===== src/rtl/seg_led_pkg.sv =====
// Shared constants for the 595-based multiplexed 7-segment driver: FSM state
// encodings, the hex-to-segment table and a width helper for counters.
package seg_led_pkg;

    localparam logic [1:0] ST_LOAD   = 2'd0;
    localparam logic [1:0] ST_SHIFT  = 2'd1;
    localparam logic [1:0] ST_STROBE = 2'd2;
    localparam logic [1:0] ST_DWELL  = 2'd3;

    // Segment patterns {g,f,e,d,c,b,a} for nibble values 0..F.
    localparam logic [6:0] HEX_SEG7 [16] = '{
        7'h3F, 7'h06, 7'h5B, 7'h4F, 7'h66, 7'h6D, 7'h7D, 7'h07,
        7'h7F, 7'h6F, 7'h77, 7'h7C, 7'h39, 7'h5E, 7'h79, 7'h71
    };

    // Counter width that never collapses to zero bits.
    function automatic int min_width(input int w);
        return (w < 1) ? 1 : w;
    endfunction

endpackage


===== src/rtl/hex_to_seg7.sv =====
// Combinational nibble + decimal point to active-high segment byte {dp,g..a}.
module hex_to_seg7
    import seg_led_pkg::*;
(
    input  logic [3:0] nibble,
    input  logic       dp,
    output logic [7:0] seg
);

    assign seg = {dp, HEX_SEG7[nibble]};

endmodule


===== src/rtl/seg_led_hex595_multi.sv =====
// Multiplexed DIGITS-digit 7-segment driver through cascaded 74HC595s: per digit it
// shifts {segments, one-hot select} MSB first, strobes, then holds for DWELL cycles.
module seg_led_hex595_multi
    import seg_led_pkg::*;
#(
    parameter int DIGITS      = 8,
    parameter int CLK_DIV     = 4,
    parameter int DWELL       = 1000,
    parameter bit SEG_ACT_LOW = 1'b1,
    parameter bit SEL_ACT_LOW = 1'b1
) (
    input  logic                sys_clk,
    input  logic                sys_rst,
    input  logic [8*DIGITS-1:0] din,
    input  logic [DIGITS-1:0]   dp,
    input  logic [DIGITS-1:0]   blank,
    input  logic                raw_mode,
    input  logic                upd_valid,
    output logic                upd_ready,
    output logic                frame_done,
    output logic                clk,
    output logic                dat,
    output logic                str
);

    localparam int FW   = 8 + DIGITS;
    localparam int PH_W = min_width($clog2(CLK_DIV + 1));
    localparam int BC_W = $clog2(FW + 1);
    localparam int DW_W = min_width($clog2(DWELL + 1));
    localparam int DG_W = min_width($clog2(DIGITS));

    localparam logic [PH_W-1:0] PH_LAST = PH_W'(CLK_DIV - 1);
    localparam logic [BC_W-1:0] BC_LAST = BC_W'(FW - 1);
    localparam logic [DW_W-1:0] DW_LAST = DW_W'(DWELL - 1);
    localparam logic [DG_W-1:0] DG_LAST = DG_W'(DIGITS - 1);

    logic [1:0]          state, state_n;
    logic [DG_W-1:0]     digit, digit_n;
    logic [PH_W-1:0]     phase, phase_n;
    logic [BC_W-1:0]     bit_cnt, bit_cnt_n;
    logic [DW_W-1:0]     dwell_cnt, dwell_cnt_n;
    logic                half, half_n;
    logic [FW-1:0]       shreg, shreg_n;
    logic                frame_done_n;

    logic [8*DIGITS-1:0] sh_din;
    logic [DIGITS-1:0]   sh_dp;
    logic [DIGITS-1:0]   sh_blank;
    logic                sh_raw;

    logic                accept;
    logic [8*DIGITS-1:0] eff_din;
    logic [DIGITS-1:0]   eff_dp;
    logic [DIGITS-1:0]   eff_blank;
    logic                eff_raw;

    logic [7:0]          cur_byte;
    logic                cur_dp;
    logic                cur_blank;
    logic [DIGITS-1:0]   sel;
    logic [7:0]          hex_seg;
    logic [7:0]          seg;
    logic [FW-1:0]       frame_word;

    // The snapshot is taken in the same LOAD that builds digit 0's word, so bypass
    // the shadow registers in that cycle to keep the whole frame on the new data.
    assign accept    = upd_valid & upd_ready;
    assign eff_din   = accept ? din      : sh_din;
    assign eff_dp    = accept ? dp       : sh_dp;
    assign eff_blank = accept ? blank    : sh_blank;
    assign eff_raw   = accept ? raw_mode : sh_raw;

    always_comb begin
        // NOTE: every combinational output gets a default first so no path infers a latch.
        cur_byte  = '0;
        cur_dp    = 1'b0;
        cur_blank = 1'b0;
        sel       = '0;
        for (int i = 0; i < DIGITS; i++) begin
            if (digit == DG_W'(i)) begin
                cur_byte  = eff_din[8*i +: 8];
                cur_dp    = eff_dp[i];
                cur_blank = eff_blank[i];
                sel[i]    = 1'b1;
            end
        end
    end

    hex_to_seg7 u_hex_to_seg7 (
        .nibble (cur_byte[3:0]),
        .dp     (cur_dp),
        .seg    (hex_seg)
    );

    always_comb begin
        seg = '0;
        if (!cur_blank) begin
            seg = eff_raw ? cur_byte : hex_seg;
        end
        frame_word = {seg ^ {8{SEG_ACT_LOW}}, sel ^ {DIGITS{SEL_ACT_LOW}}};
    end

    always_comb begin
        state_n     = state;
        digit_n     = digit;
        phase_n     = phase;
        bit_cnt_n   = bit_cnt;
        dwell_cnt_n = dwell_cnt;
        half_n      = half;
        shreg_n     = shreg;
        case (state)
            ST_LOAD: begin
                state_n   = ST_SHIFT;
                shreg_n   = frame_word;
                phase_n   = PH_LAST;
                bit_cnt_n = BC_LAST;
                half_n    = 1'b0;
            end
            ST_SHIFT: begin
                if (phase != '0) begin
                    phase_n = phase - 1'b1;
                end else begin
                    phase_n = PH_LAST;
                    if (!half) begin
                        half_n = 1'b1;
                    end else if (bit_cnt == '0) begin
                        half_n  = 1'b0;
                        state_n = ST_STROBE;
                    end else begin
                        half_n    = 1'b0;
                        bit_cnt_n = bit_cnt - 1'b1;
                        shreg_n   = {shreg[FW-2:0], 1'b0};
                    end
                end
            end
            ST_STROBE: begin
                if (phase != '0) begin
                    phase_n = phase - 1'b1;
                end else if (DWELL == 0) begin
                    state_n = ST_LOAD;
                    digit_n = (digit == DG_LAST) ? '0 : digit + 1'b1;
                end else begin
                    state_n     = ST_DWELL;
                    dwell_cnt_n = DW_LAST;
                end
            end
            default: begin
                if (dwell_cnt != '0) begin
                    dwell_cnt_n = dwell_cnt - 1'b1;
                end else begin
                    state_n = ST_LOAD;
                    digit_n = (digit == DG_LAST) ? '0 : digit + 1'b1;
                end
            end
        endcase
    end

    // Outputs are registered from next-state values so the 595 pins never glitch
    // and still line up cycle-for-cycle with the state register.
    always_comb begin
        if (DWELL > 0) begin
            frame_done_n = (state_n == ST_DWELL) && (dwell_cnt_n == '0) && (digit_n == DG_LAST);
        end else begin
            frame_done_n = (state_n == ST_STROBE) && (phase_n == '0) && (digit_n == DG_LAST);
        end
    end

    always_ff @(posedge sys_clk) begin
        // NOTE: sequential state uses non-blocking assignments only, so every register
        // samples pre-edge values regardless of statement order.
        if (sys_rst) begin
            state      <= ST_LOAD;
            digit      <= '0;
            phase      <= '0;
            bit_cnt    <= '0;
            dwell_cnt  <= '0;
            half       <= 1'b0;
            shreg      <= '0;
            // NOTE: shadow registers are reset on purpose: blank=all-ones keeps the
            // display dark until the first accepted update.
            sh_din     <= '0;
            sh_dp      <= '0;
            sh_blank   <= '1;
            sh_raw     <= 1'b0;
            clk        <= 1'b0;
            dat        <= 1'b0;
            str        <= 1'b0;
            upd_ready  <= 1'b0;
            frame_done <= 1'b0;
        end else begin
            state      <= state_n;
            digit      <= digit_n;
            phase      <= phase_n;
            bit_cnt    <= bit_cnt_n;
            dwell_cnt  <= dwell_cnt_n;
            half       <= half_n;
            shreg      <= shreg_n;
            if (accept) begin
                sh_din   <= din;
                sh_dp    <= dp;
                sh_blank <= blank;
                sh_raw   <= raw_mode;
            end
            clk        <= (state_n == ST_SHIFT) && half_n;
            dat        <= (state_n == ST_SHIFT) && shreg_n[FW-1];
            str        <= (state_n == ST_STROBE);
            upd_ready  <= (state_n == ST_LOAD) && (digit_n == '0);
            frame_done <= frame_done_n;
        end
    end

endmodule


===== config.mk =====
export PLATFORM = ihp-sg13g2
export DESIGN_NAME = seg_led_hex595_multi
export DESIGN_NICKNAME = d
export VERILOG_FILES = /design/src/rtl/seg_led_pkg.sv /design/src/rtl/hex_to_seg7.sv /design/src/rtl/seg_led_hex595_multi.sv
export SDC_FILE = /design/constraint.sdc
export NUM_CORES = 1
export LEC_CHECK = 0
export BUFFER_PORTS_ARGS = -buffer_cell sg13g2_buf_4
export CORE_MARGIN = 20
export CORE_UTILIZATION = 52
export CTS_CLUSTER_DIAMETER = 30
export CTS_CLUSTER_SIZE = 6
export DETAILED_ROUTE_END_ITERATION = 10
export GPL_ROUTABILITY_DRIVEN = 0
export PLACE_DENSITY_LB_ADDON = 0.08
export REMOVE_ABC_BUFFERS = 1
export SYNTH_ARGS = -nofsm -noshare
export SYNTH_HDL_FRONTEND = slang
export SYNTH_SLANG_ARGS = --single-unit

===== constraint.sdc =====
create_clock -name sys_clk -period 2.65 [get_ports sys_clk]
set_input_delay 0.6625 -clock sys_clk [delete_from_list [all_inputs] [get_ports sys_clk]]
set_output_delay 0.6625 -clock sys_clk [all_outputs]
set_load 0.03 [all_outputs]

==> flow_results.org, run 1 <==
** Run status
- The flow ran to the end, but the final reports show violations.
- The checks that failed: fanout limit.

** Power
- In this run the power density over the cells is between 300 and 400 nW/um2.
- Clk network pwr share :: 0.474
- Part of the power in registers :: 0.494
- Of the total power, combinational logic draws 0.032.
- IR analysis of the VDD net gives a maximum drop of about 4.2 mV.
- Power comes to 5.274 mW.
- Design internal power :: ~4.5 mW
- Summed over all cells, the static leakage comes to 536.6 nW.
- Net switching power of the design :: slightly above 800 uW
- Switching part of the total :: 0.1535

** STA
- Hold violation total from the final report :: 0
- After layout, the minimum clock period comes to ~2.1 ns.
- Based on the critical path, the design can be clocked at up to 474.4 MHz.
- Endpoints failing setup :: 0
- In the final timing run, aggregate negative setup slack is 0 ns.
- At the pin with the least slew margin, the transition time is between 0.5 and 0.6 ns.
- Dividing the final minimum period by the clock period gives 0.7955.
- Pins over their fanout limit :: 1
- Final Max Tran Viols :: 0
- Between clock sinks in the finished design, the worst skew comes to around 0.0034 ns.
- Headroom to the max-slew limit came out at 0.7794.
- Across all hold checks on the routed design, the worst slack comes to approximately 0.28 ns.
- Setup repair after global routing left no endpoint under its margin.

** Global route
- Entering global routing, the biggest net connects 17 pins.
- For this run, global-route usage on Metal3 was measured as 0.1460.
- After global routing, the most crowded layer is Metal2.
- Metal4 track demand over resource in global routing :: 0
- In the global route stage, Metal2 resource usage came out at 0.2297.
- Summed over all layers, the global routing overflow is 0.
- The first global-routing pass estimated approximately 38,000 um of wire.
- Global router's overall resource usage :: 0.09152
- Via count of the first global-routing pass :: 5,532
- Number of antenna violations at the first check in global routing :: 0

** Die
- Number of placed I/O pins :: a little under 90
- Placeable core region :: 22,220 um2
- For this configuration, the core starts out at a cell density of 0.5358.
- Count of standard-cell rows :: 39
- In this run the horizontal extent of the chip is ~190 um.
- The floorplan step defined a die boundary enclosing between 30,000 and 40,000 um2.
- Tapcell Cnt :: 0
- In this run the vertical extent of the chip is 191.3 um.

** CTS
- After clock tree synthesis, the flow added hold-fix buffers numbering 0.
- Counting along the longest clock path gives a buffer depth of 3.
- Clock tree synthesis selected as its root buffer the cell buf_8.
- The number of setup buffers added after CTS is 0.
- CTS built an H-tree with a depth of 5.
- Once the clock tree was built, the resizer swapped 0 gates to a different size.
- TritonCTS built the clock tree.
- CTS buffer count :: 49
- Worst-path clk slew :: about 0.020 ns
- Clock Latency Late Sink :: 0.37 ns
- The clock net in this run drives a total of 126 sinks.

** Layout
- Of the cells placed in the final design, the portion with a size suffix greater than 1 is 0.1709.
- Net count of the finished layout :: approximately 1,000
- The area growth from synthesis to layout is 29.58%.
- Commonest cells after routing, fill and taps aside :: dfrbpq_1, tiehi, buf_4, mux2_1, and2_1
- 0 antenna diodes ended up in the layout.
- With fillers left out, the area of the finished cells amounts to approximately 15,000 um2.
- Number of filler instances in the final layout :: approximately 1,000

** Synthesis
- Syn. warnings :: 1
- The share of the Yosys chip area taken by registers is 0.5186.
- Synthesis produced a netlist whose cell count is 634.
- Summing every instance area after synthesis gives between 10,000 and 15,000 um2.
- In the synthesized netlist the dominant register cell turns out to be dfrbpq_1.
- Post-synthesis cell type count :: 35
- Total of flip-flops plus latches after synthesis :: 126
- Syn Area/Cell :: around 19 um2

** Worst setup path
- Worst-path cell with the longest stage delay :: nand4_1
- STA classifies the critical path startpoint as a primary input.
- The number of buffers and inverters on the critical path is 4.
- On the worst path, the slowest cell contributes a delay of between 0.2 and 0.3 ns.
- The critical path goes through buf_4, nand2_2, buf_8, buf_2, buf_2, mux2_1, a22oi_1, nand4_1, or2_1, a21oi_1, o21ai_1, nor2b_1.
- Most common cell type on the critical path :: buf_2
- Flop-to-flop setup slack :: roughly 0.60 ns
- The critical path is of the in2reg type.
- STA classifies the critical path endpoint as a register.
- At the worst endpoint, the arrival time is approximately 2.4 ns.
- Number of cells on the worst reg-to-reg path :: 11
- Among cell families on the critical path, the largest total delay comes from simple AND/OR/NAND/NOR gates.
- The startpoint identified for the worst register-to-register timing path is digit[2]$_SDFF_PP0_.
- Required time at the worst-slack endpoint :: ~2.9 ns
- Crit Reg-Reg Endpoint :: shreg[13]$_SDFFE_PP0P_
- Crit Path Max Fanout :: 8

** Routing
- In the routed layout, each cell is associated on average with a via count of 5.749.
- Drt initial violations :: around 190
- Remaining DRCs :: 0
- Across all layers, the routed design uses around 5,200 vias.
- Number of routed nets with antenna violations :: 0
- Average routed wire per standard cell :: ~27 um
- Detailed-router iteration count before antenna repair :: 4
- Total length of routed wires :: approximately 24,000 um

** Placement
- Cell area reported after detailed placement :: between 10,000 and 15,000 um2
- Number of input and output port buffers inserted :: 88
- Once detailed placement completed, the half-perimeter wirelength came to around 19,000 um.

** Run
- Max-cap violations in this run came to 0.

** Hold path
- Along the worst hold path, the cell count comes to 1.
- The startpoint identified for the worst hold timing path is bit_cnt[4]$_SDFFE_PP0P_.
- For hold timing, the worst endpoint is bit_cnt[4]$_SDFFE_PP0P_.
- The tightest min-delay check is of the reg2reg type.
-- flip-flops by register name, summed over array words and instances (netlist names) --
register / count
bit_cnt: 5
clk: 1
dat: 1
digit: 3
dwell_cnt: 10
frame_done: 1
half: 1
phase: 3
sh_blank: 8
sh_din: 64
sh_dp: 8
sh_raw: 1
shreg: 16
state: 2
str: 1
upd_ready: 1
-- routing by layer --
metal / up-vias / wire (um)
Metal5: - / 0
Metal4: 0 / 572
Metal3: 94 / 10870
Metal2: 2338 / 12690
Metal1: 2748 / -
-- worst max path at each step --
stage | start | slack (ns) | end | cells after the start
after detailed placement | upd_valid | 0.20 | shreg[11]$_SDFFE_PP0P_ | 11
after global routing | digit[2]$_SDFF_PP0_ | 0.42 | shreg[13]$_SDFFE_PP0P_ | 11
after global placement | upd_valid | 0.26 | shreg[11]$_SDFFE_PP0P_ | 11
final | upd_valid | 0.54 | shreg[13]$_SDFFE_PP0P_ | 12
after floorplan | upd_valid | -0.38 | shreg[12]$_SDFFE_PP0P_ | 8
after CTS | upd_valid | 0.58 | shreg[11]$_SDFFE_PP0P_ | 11
-- through the flow --
step                      setup WS, ns  cells    util
after global routing            0.4207    901  0.6943
after floorplan                -0.3837    707       -
after detailed placement        0.2021    850  0.6261
final                           0.5420    901  0.6943
after CTS                       0.5758    901  0.6943
after global placement          0.2614    850  0.6261
-- power by group through the flow --
stage / clock network (mW) / registers, mW / logic, mW
final: 2.50 / 2.61 / 0.167
after global routing: 2.62 / 2.61 / 0.185
after CTS: 2.52 / 2.61 / 0.165
after detailed placement: 0 / 2.63 / 0.164
after global placement: 0 / 2.62 / 0.162
after floorplan: 0 / 2.62 / 0.0616
-- kinds of logic (layout without fill, tap and decap cells) --
logic type | after synthesis | count (layout) | share of synthesized area
other | 1 | 126 | 0.0006097
XOR/XNOR | 9 | 9 | 0.01098
AO/OA/AOI/OAI | 121 | 121 | 0.1043
flip-flops | 126 | 126 | 0.5186
buffers and inverters | 63 | 205 | 0.05701
multiplexers | 83 | 83 | 0.1265
AND/OR/NAND/NOR | 231 | 231 | 0.1820
-- synth_stat cells, types with 9 or more instances --
cell type / number / area (um2)
a22oi_1: 44 / 477.3
and2_1: 82 / 743.9
nor2_1: 31 / 225.0
buf_2: 15 / 136.1
a21oi_1: 41 / 372.0
mux2_1: 83 / 1506
nor3_1: 16 / 145.2
nand2_1: 17 / 123.4
o21ai_1: 22 / 199.6
nor2b_1: 9 / 81.65
nand2b_1: 23 / 208.7
dfrbpq_1: 126 / 6173
and4_1: 11 / 159.7
inv_1: 11 / 59.88
nand4_1: 10 / 108.9
buf_1: 24 / 174.2
-- layout make-up --
class,count,area [um2],share of cell area
Sequential cell,126,6173,0.4001
Multi-Input combinational cell,444,5046,0.3271
Timing Repair Buffer,143,1718,0.1114
Clock buffer,49,1504,0.09751
Tie cell,126,914.5,0.05928
Inverter,11,59.88,0.003881
Clock inverter,2,10.89,0.0007057
-- worst register-to-register path: stages (launching register included) --
cell      delay, ns
dfrbpq_1       0.20
buf_1          0.13
nor2b_1        0.10
and2_1         0.18
buf_1          0.21
a22oi_1        0.12
nand4_1        0.40
buf_2          0.22
nand2_1        0.07
a221oi_1       0.08
o21ai_1        0.11
nor2b_1        0.11
Note: power is estimated with default switching activity, not from simulation.
==> run 2: changes to the inputs <==
==> constraint.sdc (replaced) <==
create_clock -name sys_clk -period 1.8 [get_ports sys_clk]
set_input_delay 0.45 -clock sys_clk [delete_from_list [all_inputs] [get_ports sys_clk]]
set_output_delay 0.45 -clock sys_clk [all_outputs]
set_load 0.03 [all_outputs]
==> flow_results.org, run 2 (same netlist as run 1, synthesis figures left out) <==
** Run status
- The flow ran to the end, but the final reports show violations.
- The checks that failed: fanout limit.

** Power
- Cell Pwr Density :: 485.6 nW/um2 (+42%)
- The clock network power share came to 0.474 (about the same).
- Combinational group share of total power :: 0.032 (about the same)
- Design internal power :: 6.573 mW (+47%)
- Leakage power figure :: 514.1 nW (-4.2%)
- The portion of total power attributed to sequential cells is 0.494 (about the same).
- Largest vdd supply drop :: 6.443 mV (+52%)
- The switching portion of total power is 0.1539 (+0.0004059).
- The power spent charging and discharging nets was 1.196 mW (+48%).

** Routing
- Metal4 wirelength from detailed routing :: 599 um (+4.7%)
- The length of the first detailed-routing pass in iterations is 4 (unchanged).
- Via count :: 5,394 (+4.1%)
- The wire length on Metal2 came to 12,790 um (+0.76%).
- Number of routed nets with antenna violations :: 0 (unchanged)
- The number of design rule violations left after detail routing was 0 (unchanged).
- The routed length per placed instance came to 25.51 um (-4.8%).
- Routed signal wires occupy layers up through Metal4.
- The final wirelength came to 24,280 um (+0.64%).
- The detailed-route vias per instance came to 5.666 (-1.4%).
- The violation count after the first detailed-routing iteration was 199 (+2.6%).
- Metal3 routed wirelength :: 10,900 um (+0.27%)

** Worst setup path
- The maximum fanout encountered on the critical timing path is 8 (unchanged).
- Required time at the worst-slack endpoint :: 2.05 ns (-0.85 ns)
- Kind of capture point of the worst setup path :: register
- Worst Path Arrival :: 1.93 ns (-0.43 ns)
- Among cell families on the critical path, the largest total delay comes from simple AND/OR/NAND/NOR gates.
- The critical path in this run is classified as reg2reg.
- The critical path's largest stage delay was 0.23 ns (-0.05 ns).
- Buffer and inverter count on the worst path :: 4 (unchanged)
- STA classifies the critical path startpoint as a register.
- Worst-path cell with the longest stage delay :: nand4_1
- Traced cell by cell, the critical path runs through nand2_2, buf_8, buf_8, buf_16, mux2_1, a22oi_1, nand4_1, buf_1, a221oi_1, o21ai_1, and2_1, and2_1.

** Die
- The initial standard-cell utilization of the core was 0.5358 (unchanged).
- The number of tap cells inserted was 0 (unchanged).
- The floorplan row count is 39 (unchanged).
- Overall die area :: 36,600 um2 (unchanged)
- The die outline width was 191.3 um (unchanged).
- Placeable core region :: 22,220 um2 (unchanged)
- The y dimension of the die was 191.3 um (unchanged).
- The top-level I/O count was 89 (unchanged).

** Layout
- Number of filler instances in the final layout :: 1,014 (-2.4%)
- Commonest cells after routing, fill and taps aside :: tiehi, dfrbpq_1, buf_4, mux2_1, and2_1
- Net count of the finished layout :: 1,036 (+5.2%)
- Leaving out fill and tap cells, the most frequent cell in the layout is tiehi.
- The number of inserted diodes came to 0 (unchanged).
- Largest regs :: sh_din x64, shreg x16, dwell_cnt x10
- Relative to the synthesized area, the layout overhead comes to 34.40%.
- Counting flops per register, the top entry is sh_din.
- Fraction of final layout cells sized beyond drive strength 1 :: 0.1849 (+0.01395)
- Final design instance area without fill :: 16,000 um2 (+3.7%)
- Number of flip-flops under the largest register name :: 64 (unchanged)
- The post-layout instance count excluding filler cells came to 952 (+5.7%).
- Fraction of the core area covered by cells at the end of the flow :: 0.7201 (+0.02580)

** Placement
- Number of input and output port buffers inserted :: 88 (unchanged)
- Cells after DPL :: 901 (+6.0%)
- The half-perimeter wire length after placement came to 18,470 um (-1.1%).
- Cell area reported after detailed placement :: 14,460 um2 (+4.0%)
- The worst setup slack before clock tree synthesis was -0.2248 ns (-0.4270 ns).

** CTS
- The level count of the clock H-tree is 5 (unchanged).
- Largest buffer count on any clock path :: 3 (unchanged)
- The tree is rooted in a buf_8.
- The buffers inserted during post-CTS setup optimization is 0 (unchanged).
- CTS buffer count :: 49 (unchanged)
- Number of buffers added to fix hold violations after cts :: 0 (unchanged)
- TritonCTS built the clock tree.
- The post-CTS clock slew at the launch and capture registers of the worst setup and hold paths came to 0.02 ns (about the same).
- The TritonCTS sink count came to 126 (unchanged).
- The clock latency of the later-clocked register in the worst-skew pair is 0.37 ns (about the same).

** STA
- Endpoints failing setup :: 0 (unchanged)
- The hold violation count in the final report came to 0 (unchanged).
- Sum of negative setup slack :: 0 ns (unchanged)
- Unrepaired setup endpoints after global routing :: false
- Post-route setup slack :: 0.1258 ns (-0.4163 ns)
- The number of slew-limit violations in the final report is 0 (unchanged).
- Derived from the worst setup path, the maximum achievable clock frequency is 597.3 MHz.
- Final worst path period share :: 0.9301
- Transition time of the tightest slew-check pin :: 0.3071 ns (-0.2461 ns)
- Final worst clock skew :: 0.003912 ns (+0.0005315 ns)
- The worst relative slew slack came to 0.8775 (+0.09816).
- Pins over their fanout limit :: 1 (unchanged)
- Final min period :: around 1.7 ns

** Global route
- The via count of the first global-routing pass was 5,881 (+6.3%).
- Pin count of the biggest net entering global routing :: 17 (unchanged)
- Global-route wire length before repair :: 38,280 um (+1.5%)
- The remaining global-route overflow was 0 (unchanged).
- Global router's overall resource usage :: 0.09212 (+0.0005914)
- The initial antenna violation count was 0 (unchanged).

** Hold path
- Min-delay worst type :: in2reg

** Run
- The max capacitance violation total is 0 (unchanged).
run 2: changes by cell type in the layout (fill, tap and decap cells not counted), sizes merged:
cell	change
buf	+51
run 2: power groups by stage:
stage | clock [mW] | sequential, mW | combinational (mW)
final | 3.68 | 3.84 | 0.248
after global routing | 3.85 | 3.84 | 0.276
after CTS | 3.71 | 3.84 | 0.244
after detailed placement | 0 | 3.86 | 0.243
after global placement | 0 | 3.86 | 0.238
after floorplan | 0 | 3.86 | 0.0906
run 2: path summary, 6_finish.rpt:
kind,start,to,slack [ns],depth (start not counted)
max,upd_ready$_SDFF_PP0_,dat$_SDFF_PP0_,0.13,12
min,sys_rst,phase[0]$_SDFFE_PP0P_,0.26,2
max reg2reg,upd_ready$_SDFF_PP0_,dat$_SDFF_PP0_,0.13,12
min reg2reg,phase[2]$_SDFFE_PP0P_,phase[2]$_SDFFE_PP0P_,0.28,2
run 2: stage by stage:
step	power [mW]	hold WS, ns
2_1_floorplan	3.952	0.2577
3_3_place_gp	4.101	0.2684
3_5_place_dp	4.106	0.2711
4_1_cts	7.787	0.2508
5_1_grt	7.968	0.2453
6_report	7.770	0.2623
run 2: metal layers:
layer	up-vias	track usage
Metal3	96	0.1466
Metal1	2851	-
Metal5	-	0
Metal4	0	0.003204
Metal2	2447	0.2283
run 2: what timing repair did:
item,in CTS,in global routing
endpoints found under the setup margin,0,8
resized for setup,0,6
endpoints found under the hold margin,0,0
run 2: area by class of cell:
type / count / area, um2 / area share
Sequential cell: 126 / 6174 / 0.3859
Multi-Input combinational cell: 444 / 5049 / 0.3156
Timing Repair Buffer: 194 / 2286 / 0.1429
Clock buffer: 49 / 1504 / 0.09401
Tie cell: 126 / 914.5 / 0.05716
Inverter: 11 / 59.88 / 0.003742
Clock inverter: 2 / 10.89 / 0.0006804
==> run 3: changes to the inputs <==
--- a/config.mk
+++ b/config.mk
@@ -12,7 +12,7 @@
 export CTS_CLUSTER_SIZE = 6
 export DETAILED_ROUTE_END_ITERATION = 10
 export GPL_ROUTABILITY_DRIVEN = 0
-export PLACE_DENSITY_LB_ADDON = 0.08
+export PLACE_DENSITY = 0.78
 export REMOVE_ABC_BUFFERS = 1
 export SYNTH_ARGS = -nofsm -noshare
 export SYNTH_HDL_FRONTEND = slang
==> flow_results.org, run 3 (same netlist as run 1, synthesis figures left out) <==
** Run status
- Outcome :: complete, but fails checks
- The final reports fail on fanout limit.

** Routing
- The violation count after the first detailed-routing iteration is 442 (+120%).
- Detailed-router iteration count before antenna repair :: 5 (+1)
- The routed length per placed instance is 26.97 um (+5.7%).
- Remaining DRCs :: 0 (unchanged)
- Vias per Instance :: 5.900 (+4.1%)
- The detailed-routed wire length on Metal3 came to 10,740 um (-1.4%).
- The total via count in the routed design is 5,711 (+5.9%).
- The remaining number of nets flagged by the antenna check after routing is 0 (unchanged).
- The wire length on Metal2 is 14,030 um (+9.7%).
- Total length of routed wires :: 26,100 um (+7.5%)
- The Metal4 wirelength from detailed routing was 1330 um (+120%).

** CTS
- The TritonCTS sink count was 126 (unchanged).
- The clock latency of the later-clocked register in the worst-skew pair came to 0.37 ns (about the same).
- The cell sitting at the root of the clock tree is a buf_8.
- The level count of the clock H-tree was 5 (unchanged).
- CTS buffer count :: 49 (unchanged)
- Number of buffers added to fix hold violations after cts :: 0 (unchanged)
- Worst-path clk slew :: 0.03 ns (about the same)
- TritonCTS built the clock tree.
- The maximum buffer depth of the clock tree was 3 (unchanged).

** Run
- Number of maximum-capacitance constraint violations :: 0 (unchanged)

** STA
- The number of slew-limit violations in the final report was 0 (unchanged).
- Maximum clock frequency :: 581.3 MHz (-2.7%)
- The number of setup violations in the final report is 0 (unchanged).
- The transition time of the tightest slew-check pin was 0.2872 ns (-0.01991 ns).
- The final critical-path share of the clock period came to 0.9558 (+0.02563).
- The total negative slack came to 0 ns (unchanged).
- The worst hold slack came to 0.2414 ns (-0.02093 ns).
- Post-route setup slack :: 0.07963 ns (-0.04613 ns)
- The clock period minus worst slack is 1.720 ns (+0.04613 ns).
- The worst relative slew slack is 0.8855 (+0.007941).
- Setup repair after global routing left no endpoint under its margin.
- The hold violation count in the final report came to 0 (unchanged).
- Final worst clock skew :: 0.01369 ns (+0.009778 ns)
- Pins over their fanout limit :: 1 (unchanged)

** Worst setup path
- The critical path is of the reg2reg type.
- The data arrival time of the critical path came to 1.94 ns (about the same).
- Worst Setup Start Kind :: register
- The worst path required time came to 2.02 ns (-0.03 ns).
- The worst setup path is captured at a register.
- Flop-to-flop setup slack :: 0.08 ns (-0.05 ns)
- Crit Path Max Fanout :: 8 (unchanged)

** Power
- The leakage power is 517.5 nW (+0.66%).
- Power after layout :: 7.779 mW (+0.12%)
- Cell Pwr Density :: 482.8 nW/um2 (-0.57%)
- The worst ir drop on vdd was 7.002 mV (+8.7%).

** Placement
- The worst setup slack before clock tree synthesis is -0.2422 ns (-0.01738 ns).
- The number of port buffers is 88 (unchanged).
- Cells after DPL :: 912 (+1.2%)
- The half-perimeter wire length after placement came to 19,530 um (+5.7%).
- Cell area reported after detailed placement :: 14,540 um2 (+0.53%)

** Global route
- Metal4 track demand over resource in global routing :: 0.003450 (+0.0002465)
- The maximum number of pins on one net before global-route repair came to 17 (unchanged).
- The initial antenna violation count was 0 (unchanged).
- Fraction of Metal3 tracks used by global routing :: 0.1405 (-0.006158)
- Global router's overall resource usage :: 0.09687 (+0.004758)
- GRT busiest layer :: Metal2
- The Metal2 routing resource usage after global routing is 0.2579 (+0.02957).
- Global-route wire length before repair :: 40,080 um (+4.7%)
- Total gr overflow :: 0 (unchanged)
- Via count of the first global-routing pass :: 5,792 (-1.5%)

** Layout
- sh_din holds more flip-flops than any other register.
- The post-layout utilization of the core was 0.7251 (+0.004981).
- Diode insertion count for antenna repair :: 0 (unchanged)
- Commonest cells after routing, fill and taps aside :: tiehi, dfrbpq_1, buf_1, buf_4, mux2_1
- The largest registers in the layout are sh_din x64, shreg x16, dwell_cnt x10.
- Final design instance area without fill :: 16,110 um2 (+0.69%)
- The flip-flop count of the largest register after layout is 64 (unchanged).
- From synthesis to final layout, the design area changed by 35.33%.
- The count of nets after finishing came to 1,052 (+1.5%).
- The count of fill cells added during filler insertion was 932 (-8.1%).
- The post-layout instance count excluding filler cells was 968 (+1.7%).
- Fraction of final layout cells sized beyond drive strength 1 :: 0.1777 (-0.007188)
- The library cell used most frequently in the layout, excluding fill and tap cells, is tiehi.

** Die
- Overall die area :: 36,600 um2 (unchanged)
- The initial standard-cell utilization of the core came to 0.5358 (unchanged).
- Overall die height :: 191.3 um (unchanged)
- The top-level I/O count is 89 (unchanged).
- The die outline width came to 191.3 um (unchanged).
- Tapcell Cnt :: 0 (unchanged)
- Count of standard-cell rows :: 39 (unchanged)
- Placeable core region :: 22,220 um2 (unchanged)

** Hold path
- The path class of the tightest hold or removal check is in2reg.
[run 3: what timing repair did]
| action | CTS | global route |
|---|---|---|
| gates resized for setup | 0 | 7 |
| setup endpoints to repair | 0 | 5 |
| setup buffers | 0 | 5 |
[run 3: worst paths after layout]
check,end,depth (start not counted),startpoint
setup / recovery,shreg[11]$_SDFFE_PP0P_,11,digit[0]$_SDFF_PP0_
hold / removal,dwell_cnt[9]$_SDFF_PP0_,2,sys_rst
setup reg to reg,shreg[11]$_SDFFE_PP0P_,11,digit[0]$_SDFF_PP0_
hold reg to reg,phase[2]$_SDFFE_PP0P_,2,phase[2]$_SDFFE_PP0P_
[run 3: per-layer routing]
layer | up-vias | part of all wire
Metal5 | - | 0.00015
Metal4 | 2 | 0.051
Metal3 | 226 | 0.41
Metal2 | 2600 | 0.54
Metal1 | 2883 | -
[run 3: where the power goes]
group / total [mW] / internal, mW / switching, mW
logic: 0.257 / 0.124 / 0.133
registers: 3.84 / 3.82 / 0.0201
clock network: 3.68 / 2.63 / 1.05
[run 3: critical path, cell delays in order, from the launching register on]
cell and delay (ns):
dfrbpq_1 0.26, nor2b_1 0.16, nor2b_1 0.13, buf_4 0.15, buf_1 0.13, a22oi_1 0.10, nand4_1 0.08, buf_2 0.09
buf_1 0.07, or2_1 0.17, a221oi_1 0.08, a221oi_1 0.17
[run 3: layout make-up]
type                    instances  area (um2)  share of cell area
flip-flops and latches        126        6174              0.3833
multi-input cells             444        5049              0.3134
repair buffers                210        2397              0.1488
clock buffers                  49        1504             0.09337
tie cells                     126       914.5             0.05676
inverters                      11       59.88            0.003717
clock inverters                 2       10.89           0.0006757
